**src/rtl/dac_feed.sv**
```systemverilog
// dac_feed: sample feeder for a first-order delta-sigma DAC modulator.
// Buffers RES-bit samples in a small FIFO (valid/ready in). Once per epoch of
// 2^LOG2_OSR enabled clocks it pops one sample and steps the modulator word.
// Optional feature macro: DAC_FEED_INTERP_EN
//   defined   -> linear ramp from the previous target to the new one
//   undefined -> zero-order hold (default build)
module dac_feed #(
  parameter int RES      = 8,
  parameter int LOG2_OSR = 6,
  parameter int FIFO_AW  = 3
) (
  input  logic               clk,
  input  logic               rst,
  input  logic [RES-1:0]     s_data,
  input  logic               s_valid,
  output logic               s_ready,
  input  logic               en,
  output logic [RES-1:0]     dac_in,
  output logic               underrun,
  output logic [FIFO_AW:0]   level
);

  localparam int DEPTH = 1 << FIFO_AW;

  // FIFO storage and bookkeeping
  logic [RES-1:0]       mem_q [DEPTH];
  logic [FIFO_AW-1:0]   wr_ptr_q, rd_ptr_q;
  logic [FIFO_AW:0]     count_q, count_d;
  logic [LOG2_OSR-1:0]  ph_q;
  logic                 underrun_q;

  logic                 full, empty, wr, epoch, pop;
  logic [RES-1:0]       head;

  assign full    = (count_q == (FIFO_AW+1)'(DEPTH));
  assign empty   = (count_q == '0);
  // Readiness is judged on the pre-pop occupancy: a full FIFO refuses even
  // when an epoch pops in the same cycle.
  assign s_ready = !full && !rst;
  assign wr      = s_valid && s_ready;
  assign epoch   = en && (ph_q == '1);
  assign pop     = epoch && !empty;
  assign head    = mem_q[rd_ptr_q];

  assign level    = count_q;
  assign underrun = underrun_q;

  // Occupancy next-state from the write/pop combination
  always_comb begin
    // NOTE: default assignment first so every path drives count_d; without it
    // a missing branch would infer a latch.
    count_d = count_q;
    if (wr && !pop)      count_d = count_q + 1'b1;
    else if (pop && !wr) count_d = count_q - 1'b1;
  end

  // FIFO pointers, occupancy, epoch phase and sticky underrun flag
  always_ff @(posedge clk) begin
    // NOTE: state uses non-blocking assignments so every register samples
    // pre-edge values regardless of statement order.
    if (rst) begin
      wr_ptr_q   <= '0;
      rd_ptr_q   <= '0;
      count_q    <= '0;
      ph_q       <= '0;
      underrun_q <= 1'b0;
    end else begin
      count_q <= count_d;
      if (wr)  wr_ptr_q <= wr_ptr_q + 1'b1;
      if (pop) rd_ptr_q <= rd_ptr_q + 1'b1;
      // Phase wraps naturally from all-ones to zero on the epoch
      if (en)  ph_q <= ph_q + LOG2_OSR'(1);
      if (epoch && empty) underrun_q <= 1'b1;
    end
  end

  // Sample storage write port
  always_ff @(posedge clk) begin
    // NOTE: storage is deliberately not reset; emptiness is tracked by
    // count_q, and leaving the array unreset lets it map onto plain RAM.
    if (wr) mem_q[wr_ptr_q] <= s_data;
  end

`ifdef DAC_FEED_INTERP_EN
  localparam int ACC_W = RES + LOG2_OSR;

  logic [RES-1:0]        b_q;
  logic signed [RES:0]   step_q;
  logic [ACC_W-1:0]      acc_q;
  logic signed [ACC_W-1:0] step_ext;

  // Sign-extend the per-cycle step to accumulator width
  assign step_ext = ACC_W'(step_q);

  // Ramp state: jump to the old target at the epoch, then add step each
  // enabled cycle so the ramp lands exactly on the new target one epoch later.
  always_ff @(posedge clk) begin
    if (rst) begin
      acc_q  <= '0;
      b_q    <= '0;
      step_q <= '0;
    end else if (epoch) begin
      acc_q <= {b_q, {LOG2_OSR{1'b0}}};
      if (!empty) begin
        b_q    <= head;
        step_q <= {1'b0, head} - {1'b0, b_q};
      end else begin
        step_q <= '0;
      end
    end else if (en) begin
      acc_q <= acc_q + step_ext;
    end
  end

  assign dac_in = acc_q[ACC_W-1:LOG2_OSR];
`else
  logic [RES-1:0] dac_q;

  // Zero-order hold: load the popped sample, hold on underrun or when idle
  always_ff @(posedge clk) begin
    if (rst)      dac_q <= '0;
    else if (pop) dac_q <= head;
  end

  assign dac_in = dac_q;
`endif

endmodule
```
**config.mk**
```make
export PLATFORM = ihp-sg13g2
export DESIGN_NAME = dac_feed
export DESIGN_NICKNAME = d
export VERILOG_FILES = /design/src/rtl/dac_feed.sv
export SDC_FILE = /design/constraint.sdc
export NUM_CORES = 1
export LEC_CHECK = 0
export BUFFER_PORTS_ARGS = -buffer_cell sg13g2_buf_4
export CORE_ASPECT_RATIO = 1.4
export CORE_UTILIZATION = 64
export CTS_CLUSTER_SIZE = 8
export DETAILED_ROUTE_END_ITERATION = 12
export GPL_TIMING_DRIVEN = 0
export HOLD_SLACK_MARGIN = 0.06
export PLACE_DENSITY = 0.84
export REMOVE_ABC_BUFFERS = 1
export SLEW_MARGIN = 5
export SYNTH_ARGS = -nofsm -noshare
export SYNTH_HDL_FRONTEND = slang
export SYNTH_SLANG_ARGS = --single-unit
```
**constraint.sdc**
```tcl
create_clock -name clk -period 2.3 [get_ports clk]
set_clock_uncertainty 0.05 [all_clocks]
set_input_delay 0.23 -clock clk [delete_from_list [all_inputs] [get_ports clk]]
set_output_delay 0.23 -clock clk [all_outputs]
set_load 0.01 [all_outputs]
```
==> results of run 1 <==
[report_power, final]
part           internal [uW]  total [uW]  switching [uW]
registers               2240        2290            45.5
clock network            533         914             381
logic                    115         188            72.9
total                   2890        3390             499
[layer usage]
layer   track usage  up-vias  wire length, um
Metal1            -     1351                -
Metal2        0.220     1130             6580
Metal3        0.123       34             4650
Metal4      0.00466        0              308
Metal5            0        -                0
[cell families after synthesis]
logic type / share of synthesized area
flip-flops: 0.592
multiplexers: 0.245
AND/OR/NAND/NOR: 0.0758
AO/OA/AOI/OAI: 0.0404
buffers and inverters: 0.0204
XOR/XNOR: 0.0256
other: 0.000985
[Yosys cell counts, types with 2 or more instances]
| master | number |
|---|---|
| or3_1 | 2 |
| buf_2 | 7 |
| nand2_1 | 5 |
| or2_1 | 2 |
| dfrbpq_1 | 89 |
| nand2b_2 | 2 |
| mux4_1 | 16 |
| inv_1 | 4 |
| mux2_1 | 66 |
| nor3_2 | 5 |
| xor2_1 | 7 |
| o21ai_1 | 17 |
| nand3_1 | 9 |
| nor2b_1 | 3 |
| buf_1 | 7 |
| a21oi_1 | 13 |
| xnor2_1 | 6 |
| nor2_1 | 17 |
| nand2b_1 | 10 |
[registers in the layout, summed over array words and instances, names as in the netlist]
signal    count
mem_q        64
dac_in        8
ph_q          6
level         4
rd_ptr_q      3
wr_ptr_q      3
underrun      1
[worst max-delay path, stage by stage]
cell           delay, ps
dlygate4sd3_1        350
buf_4                100
nand4_1              160
nor3_2               120
buf_1                150
buf_1                220
buf_1                220
nor2b_1               60
a22oi_1              110
mux2_1               180
[how the worst min path moves through the flow]
stage,slack [ps],depth (start not counted),to,startpoint
finish,160,3,ph_q[3],rst
global route,150,3,ph_q[3],rst
CTS,60,2,mem_q[0][6],s_data[6]
detailed placement,240,2,underrun,underrun
global placement,220,2,underrun,underrun
floorplan,230,1,level[3],rst
[stage by stage]
step	area [um2]	total power, uW	hold slack, ps	worst slack (ps)
2_1_floorplan	7880	2430	233	892
3_3_place_gp	8240	2470	224	495
3_5_place_dp	8350	2490	240	278
4_1_cts	8880	3400	61.1	580
5_1_grt	8930	3490	149	472
6_report	8930	3390	157	552
[layout make-up]
| type | count | area [um2] | area share |
|---|---|---|---|
| Timing Repair Buffer | 49 | 619 | 0.0693 |
| Multi-Input combinational cell | 186 | 2850 | 0.319 |
| Tie cell | 89 | 646 | 0.0723 |
| Clock buffer | 17 | 392 | 0.0439 |
| Inverter | 4 | 21.8 | 0.00244 |
| Sequential cell | 89 | 4360 | 0.488 |
| Clock inverter | 7 | 38.1 | 0.00427 |
[what timing repair did]
| action | in CTS | in global routing |
|---|---|---|
| hold buffers | 6 | 3 |
| hold endpoints to repair | 26 | 17 |
| setup buffers | 0 | 0 |
==> metrics.yaml, run 1 <==
outcome:
  status: "finished with violations"
  violations: "fanout limit"
layout:
  layout_common_cells: "dfrbpq_1 (89), tiehi (89), mux2_1 (66)"
  antenna_cells: 0
  drive_gt1_frac: 0.113
  final_util: 0.793
  layout.nets: 448
  fill_cells: 421
  finalNonFillerCells: 441
  syn_to_final_growth_pct: 21.1
floorplanning:
  start_util: 0.655
  core_um2: 11300
  taps: 0
  die_y_um: 162
  die-area_um2: 20400
  die_x_um: 126
  num_rows: 33
  io_pins: 26
power:
  irDropWorstVdd_v: 0.00371
  cellLeakagePower_uw: 0.206
  powerDensity_nw_per_um2: 380
critical_path:
  reg2reg_to: "level[1]"
  start_kind: "primary input"
  worstPathArrival_ps: 1910
  crit_required_ps: 2460
  reg2reg_depth: 8
  endpoint: "level[1]"
  end_kind: "register"
  r2r_slack_ps: 630
  path_class: "primary input to register"
  timing.rr.start: "level[0]"
  crit_fanout: 8
  startpoint: "en"
synthesis:
  ys_types: 27
  synth_seq_cells: 89
  mappedNetlistArea_um2: 7370
  synth_top_area_frac: 0.592
  synth_seq_area_share: 0.592
  ys.flop_type: "dfrbpq_1"
  yosysTopAreaCell: "dfrbpq_1"
  syn_inst: 295
  syn_avg_cell_area_um2: 25.0
  synth_warnings: 1
  synthTopCellsByArea: "dfrbpq_1 (59%), mux2_1 (16%), mux4_1 (8.3%)"
timing:
  final.setup.tns_ps: 0
  finalMaxSlewViolations: 0
  min_period_ps: 1750
  tightest_slew_ps: 617
  rsz0062_at_grt: "false"
  setup_viol: 0
  hold_viol_final: 0
  fin_crit_sh: 0.760
  max_slew_margin: 0.754
  fmax_ghz: 0.572
  drv_fanout: 1
routing:
  drt-initial-drc-count: 103
  via_per_inst: 5.70
  drt_first_pass_iters: 4
  drtAntennaViolNets: 0
  wl_um: 11500
  drc: 0
  num_vias: 2515
  routedWlPerCell_um: 26.2
cts:
  cts_tree: "built"
  cts_root_buf: "buf_4"
  path_clk_slew_ps: 30
  clk_path_buf_depth: 2
  htreeDepth: 4
  cts_buffers: 17
  clk_latency_ps: 330
  post_cts_resized: 0
  cts.sinks: 89
grt:
  grt_pass1_wl_um: 18400
  grt_max_degree: 17
  globalRouteTotalUtil: 0.0837
  overflow: 0
  grt_antenna_before_repair: 0
  grt_pass1_vias: 2687
worst_hold_path:
  hold_class: "primary input to register"
run:
  max_cap_violations: 0
place:
  numPlacedInstances: 408
  gp_congestion: 0.458
  place_hpwl_um: 8150
  portBuffers: 25
(Power assumes the default switching activity.)
==> run 2: changes to the inputs <==
CORE_UTILIZATION = 59   (was 64)
PLACE_DENSITY = 0.78   (was 0.84)
clock period = 1.8 ns   (was 2.3 ns; I/O delays follow)
==> metrics.yaml, run 2 (synthesis results as in run 1) <==
cts:
  cts_buffers: 17  # unchanged
  cts_root_buf: "buf_4"
  path_clk_slew_ps: 40  # about the same
  htreeDepth: 4  # unchanged
  cts_tree: "built"
  clk_latency_ps: 340  # about the same
  cts.sinks: 89  # unchanged
  clk_path_buf_depth: 2  # unchanged
timing:
  drv_fanout: 1  # unchanged
  setup_viol: 0  # unchanged
  fin_crit_sh: 0.925
  finalMaxSlewViolations: 0  # unchanged
  max_slew_margin: 0.776  # +0.0217
  tightest_slew_ps: 562  # -54.4 ps
  hold_viol_final: 0  # unchanged
  min_period_ps: 1660
  setup_slack_ps: 135  # -416 ps
  fmax_ghz: 0.601
  rsz0062_at_grt: "false"
power:
  power_uw: 4330  # +28%
  cellLeakagePower_uw: 0.256  # +24%
  irDropWorstVdd_v: 0.00377  # +1.6%
  powerDensity_nw_per_um2: 483  # +27%
layout:
  stdcell_area_um2: 8980  # +0.55%
  final_util: 0.742  # -0.0507
  syn_to_final_growth_pct: 21.8
  layout.nets: 452  # +0.89%
  layout_common_cells: "dfrbpq_1 (89), tiehi (89), mux2_1 (66)"
  regMostFlops: "mem_q"
  finalNonFillerCells: 445  # +0.91%
  drive_gt1_frac: 0.119  # +0.00572
  multi_input_area_um2: 2850  # unchanged
  antenna_cells: 0  # unchanged
  largest_reg_flops: 64  # unchanged
  seq_area_um2: 4360  # unchanged
  fill_cells: 482  # +14%
routing:
  wl_metal4_um: 187  # -39%
  wl_metal3_um: 4830  # +3.8%
  drt-initial-drc-count: 80  # -22%
  wl_um: 11300  # -1.8%
  via_per_inst: 5.70  # -0.11%
  wirelength_metal2_um: 6310  # -4.0%
  drc: 0  # unchanged
  routedWlPerCell_um: 25.5  # -2.7%
  drtAntennaViolNets: 0  # unchanged
  dr.max_layer_used: "Metal4"
  num_vias: 2535  # +0.80%
  drt_first_pass_iters: 4  # unchanged
critical_path:
  path_class: "register to register"
  end_kind: "register"
  worstPathArrival_ps: 1820  # -90 ps
  startpoint: "level[0]"
  timing.rr.start: "level[0]"
  crit_fanout: 8  # unchanged
  crit_required_ps: 1960  # -500 ps
  start_kind: "register"
place:
  numPlacedInstances: 409  # +0.25%
  gp_congestion: 0.466  # +1.7%
  portBuffers: 25  # unchanged
  place_area_um2: 8360  # about the same
  dpl_worst_slack_ps: -166  # -445 ps
  place_hpwl_um: 7820  # -4.0%
grt:
  globalRouteTotalUtil: 0.0767  # -0.00705
  grt_max_degree: 17  # unchanged
  grt_pass1_vias: 2691  # +0.15%
  overflow: 0  # unchanged
  grt_antenna_before_repair: 0  # unchanged
  grt_pass1_wl_um: 18000  # -2.3%
run:
  max_cap_violations: 0  # unchanged
floorplanning:
  die-area_um2: 21700  # +6.3%
  start_util: 0.610  # -0.0452
  core_um2: 12100  # +7.4%
  die_y_um: 167  # +3.3%
  num_rows: 34  # +3.0%
  io_pins: 26  # unchanged
  taps: 0  # unchanged
  die_x_um: 129  # +3.0%
outcome:
  status: "finished with violations"
  violations: "fanout limit"
worst_hold_path:
  min_from: "s_valid"
  hold_class: "primary input to register"
## run 2: changes by cell type in the layout (fill, tap and decap cells not counted), sizes merged
cell and change:
dlygate4sd3 +1, buf +3
## run 2: metal layers
metal,vias to the layer above,GRT usage
Metal1,1365,-
Metal2,1127,0.194
Metal3,43,0.119
Metal4,0,0
Metal5,-,0
## run 2: timing repair
action,4_1_cts,5_1_grt
endpoints found under the setup margin,0,10
setup buffers,0,2
hold buffers,10,0
hold endpoints to repair,67,0
gates resized for setup,0,1
## run 2: layout make-up
type,instances,area share
clock buffers,17,0.0437
clock inverters,7,0.00424
inverters,4,0.00243
multi-input cells,186,0.318
flip-flops and latches,89,0.486
tie cells,89,0.0719
repair buffers,53,0.0744
## run 2: final timing paths
path              slack (ps)  depth (start not counted)          end
hold / removal           130                          5  wr_ptr_q[0]
setup / recovery         140                          8     level[3]
setup reg to reg         140                          8     level[3]
hold reg to reg          240                          2     underrun
## run 2: worst max-delay path: stages (launching register included)
cell and delay [ps]:
dfrbpq_1 260, nor4_1 290, nor3_2 100, buf_1 120
buf_1 200, buf_2 180, or3_1 180, or2_1 110
a21oi_1 60
## run 2: where the power goes
group / internal (uW) / switching [uW]
sequential: 2870 / 54.4
clock: 682 / 487
combinational: 149 / 92.7
## run 2: metrics by stage
| stage | hold WS, ps | TNS, ps |
|---|---|---|
| after floorplan | 183 | 0 |
| after global routing | 132 | 0 |
| after CTS | 117 | 0 |
| final | 128 | 0 |
| after global placement | 224 | 0 |
| after detailed placement | 233 | -2720 |
==> run 3: changes to the inputs <==
RECOVER_POWER = 25   (was unset)
==> metrics.yaml, run 3 (synthesis results as in run 1) <==
cts:
  clk_latency_ps: 330  # about the same
  htreeDepth: 4  # unchanged
  cts_root_buf: "buf_4"
  path_clk_slew_ps: 40  # about the same
  clk_path_buf_depth: 2  # unchanged
  cts_buffers: 17  # unchanged
  cts_tree: "built"
  cts.sinks: 89  # unchanged
worst_hold_path:
  hold_class: "primary input to register"
  hold_depth: 5  # unchanged
  holdPathEnd: "wr_ptr_q[0]"
  min_from: "s_valid"
layout:
  drive_gt1_frac: 0.0854  # -0.0337
  largest_reg_flops: 64  # unchanged
  stdcell_area_um2: 8960  # -0.24%
  layout.nets: 452  # unchanged
  antenna_cells: 0  # unchanged
  final_util: 0.741  # -0.00180
  seq_area_um2: 4360  # unchanged
  multi_input_area_um2: 2840  # -0.25%
  fill_cells: 484  # +0.41%
  syn_to_final_growth_pct: 21.5
  layout_common_cells: "dfrbpq_1 (89), tiehi (89), mux2_1 (66)"
  regMostFlops: "mem_q"
run:
  max_cap_violations: 0  # unchanged
floorplanning:
  die_y_um: 167  # unchanged
  num_rows: 34  # unchanged
  io_pins: 26  # unchanged
  core_um2: 12100  # unchanged
  die-area_um2: 21700  # unchanged
  die_x_um: 129  # unchanged
  taps: 0  # unchanged
  start_util: 0.610  # unchanged
critical_path:
  crit_buf_inv: 5  # +2
  cpLargestDelayFamily: "buffers and inverters"
  timing.rr.start: "level[0]"
  crit_required_ps: 1960  # about the same
  crit_fanout: 8  # unchanged
  path_depth: 10  # +2
  reg2reg_depth: 8  # unchanged
  path_common_cell: "buf_1"
  path_class: "primary input to register"
  reg2reg_to: "level[3]"
  critical_path.max_stage_delay_ps: 350  # +60 ps
  worstPathArrival_ps: 1810  # about the same
  end_kind: "register"
  r2r_slack_ps: 160  # +20 ps
  critPathSlowestCell: "dlygate4sd3_1"
  crit_chain: "dlygate4sd3_1 -> buf_4 -> nand4_1 -> nor3_2 -> buf_1 -> buf_1 -> buf_2 -> mux2_1 -> xnor2_1 -> nor2_1"
  start_kind: "primary input"
place:
  place_hpwl_um: 7820  # unchanged
  gp_congestion: 0.466  # unchanged
  portBuffers: 25  # unchanged
  place_area_um2: 8360  # unchanged
timing:
  finalMaxSlewViolations: 0  # unchanged
  fin_hold_ws_ps: 126  # -1.68 ps
  hold_viol_final: 0  # unchanged
  rsz0062_at_grt: "false"
  fmax_ghz: 0.609  # +1.3%
  drv_fanout: 1  # unchanged
  setup_viol: 0  # unchanged
  min_period_ps: 1640  # -21.8 ps
  max_slew_margin: 0.782  # +0.00610
  tightest_slew_ps: 547  # -15.3 ps
  fin_crit_sh: 0.913  # -0.0121
grt:
  grt_pass1_vias: 2691  # unchanged
  grt_max_degree: 17  # unchanged
  grt_antenna_before_repair: 0  # unchanged
  overflow: 0  # unchanged
  globalRouteTotalUtil: 0.0767  # unchanged
  grt_pass1_wl_um: 18000  # unchanged
routing:
  drt_first_pass_iters: 4  # unchanged
  wl_um: 11300  # -0.11%
  num_vias: 2521  # -0.55%
  via_per_inst: 5.67  # -0.55%
  routedWlPerCell_um: 25.4  # -0.11%
  drtAntennaViolNets: 0  # unchanged
  drc: 0  # unchanged
  drt-initial-drc-count: 84  # +5.0%
power:
  combPwrFrac: 0.055  # about the same
  power_uw: 4330  # about the same
  pwr-share-clk: 0.270  # about the same
  power_frac_seq: 0.674  # about the same
  p_int_uw: 3700  # about the same
  power.switching_uw: 633  # -0.11%
  cellLeakagePower_uw: 0.254  # -0.64%
  p_sw_frac: 0.146  # about the same
  irDropWorstVdd_v: 0.00376  # about the same
  powerDensity_nw_per_um2: 484  # +0.20%
outcome:
  status: "finished with violations"
  violations: "fanout limit"
==> run 3: cell types whose count changed in the layout (fill, tap and decap cells not counted) <==
cell / change
nor3_1: +1
nor3_2: -1
dlygate4sd2_1: +12
buf_1: +2
buf_4: -14
==> run 3: power by group through the flow <==
stage	Combinational (uW)	Sequential, uW	Clock [uW]
3_5_place_dp	224	2950	0
3_3_place_gp	216	2950	0
6_report	240	2920	1170
4_1_cts	240	2920	1190
2_1_floorplan	168	2930	0
5_1_grt	266	2930	1280
==> run 3: layout make-up <==
class,instances,area share
multi-input cells,186,0.318
clock inverters,7,0.00425
inverters,4,0.00243
flip-flops and latches,89,0.487
tie cells,89,0.0721
clock buffers,17,0.0438
repair buffers,53,0.0729
==> run 3: worst max path at each step <==
| stage | endpoint | slack [ps] | startpoint |
|---|---|---|---|
| 2_1_floorplan | level[2] | 390 | ph_q[0] |
| 3_3_place_gp | level[2] | 3 | en |
| 3_5_place_dp | mem_q[1][5] | -170 | rst |
| 4_1_cts | mem_q[1][7] | 80 | level[0] |
| 5_1_grt | mem_q[5][7] | 20 | level[0] |
| 6_report | level[2] | 160 | en |
==> run 3: what timing repair did <==
| item | CTS | global route |
|---|---|---|
| endpoints found under the hold margin | 67 | 0 |
| resized for setup | 0 | 1 |
| endpoints found under the setup margin | 0 | 10 |
| hold buffers | 10 | 0 |
| setup buffers | 0 | 2 |
==> run 3: worst reg2reg max path, stage by stage (launching register included) <==
cell and delay [ps]:
dfrbpq_1 240, nor4_1 280, nor3_2 100, buf_1 120, buf_1 190, buf_2 170
or3_1 170, or2_1 110, a21oi_1 60
==> run 3: metal layers <==
layer,global-route usage,share of wire,up-vias,wire (um)
Metal1,-,-,1364,-
Metal4,0,0.020,2,227
Metal5,0,0.00088,-,10
Metal3,0.119,0.43,36,4850
Metal2,0.194,0.55,1119,6230
==> run 3: through the flow <==
step                      std cells  TNS [ps]  setup WS, ps
final                           445         0           157
after global routing            445         0          22.8
after CTS                       443         0          80.2
after detailed placement        409     -2720          -166
after global placement          393         0          3.07
after floorplan                 368         0           392
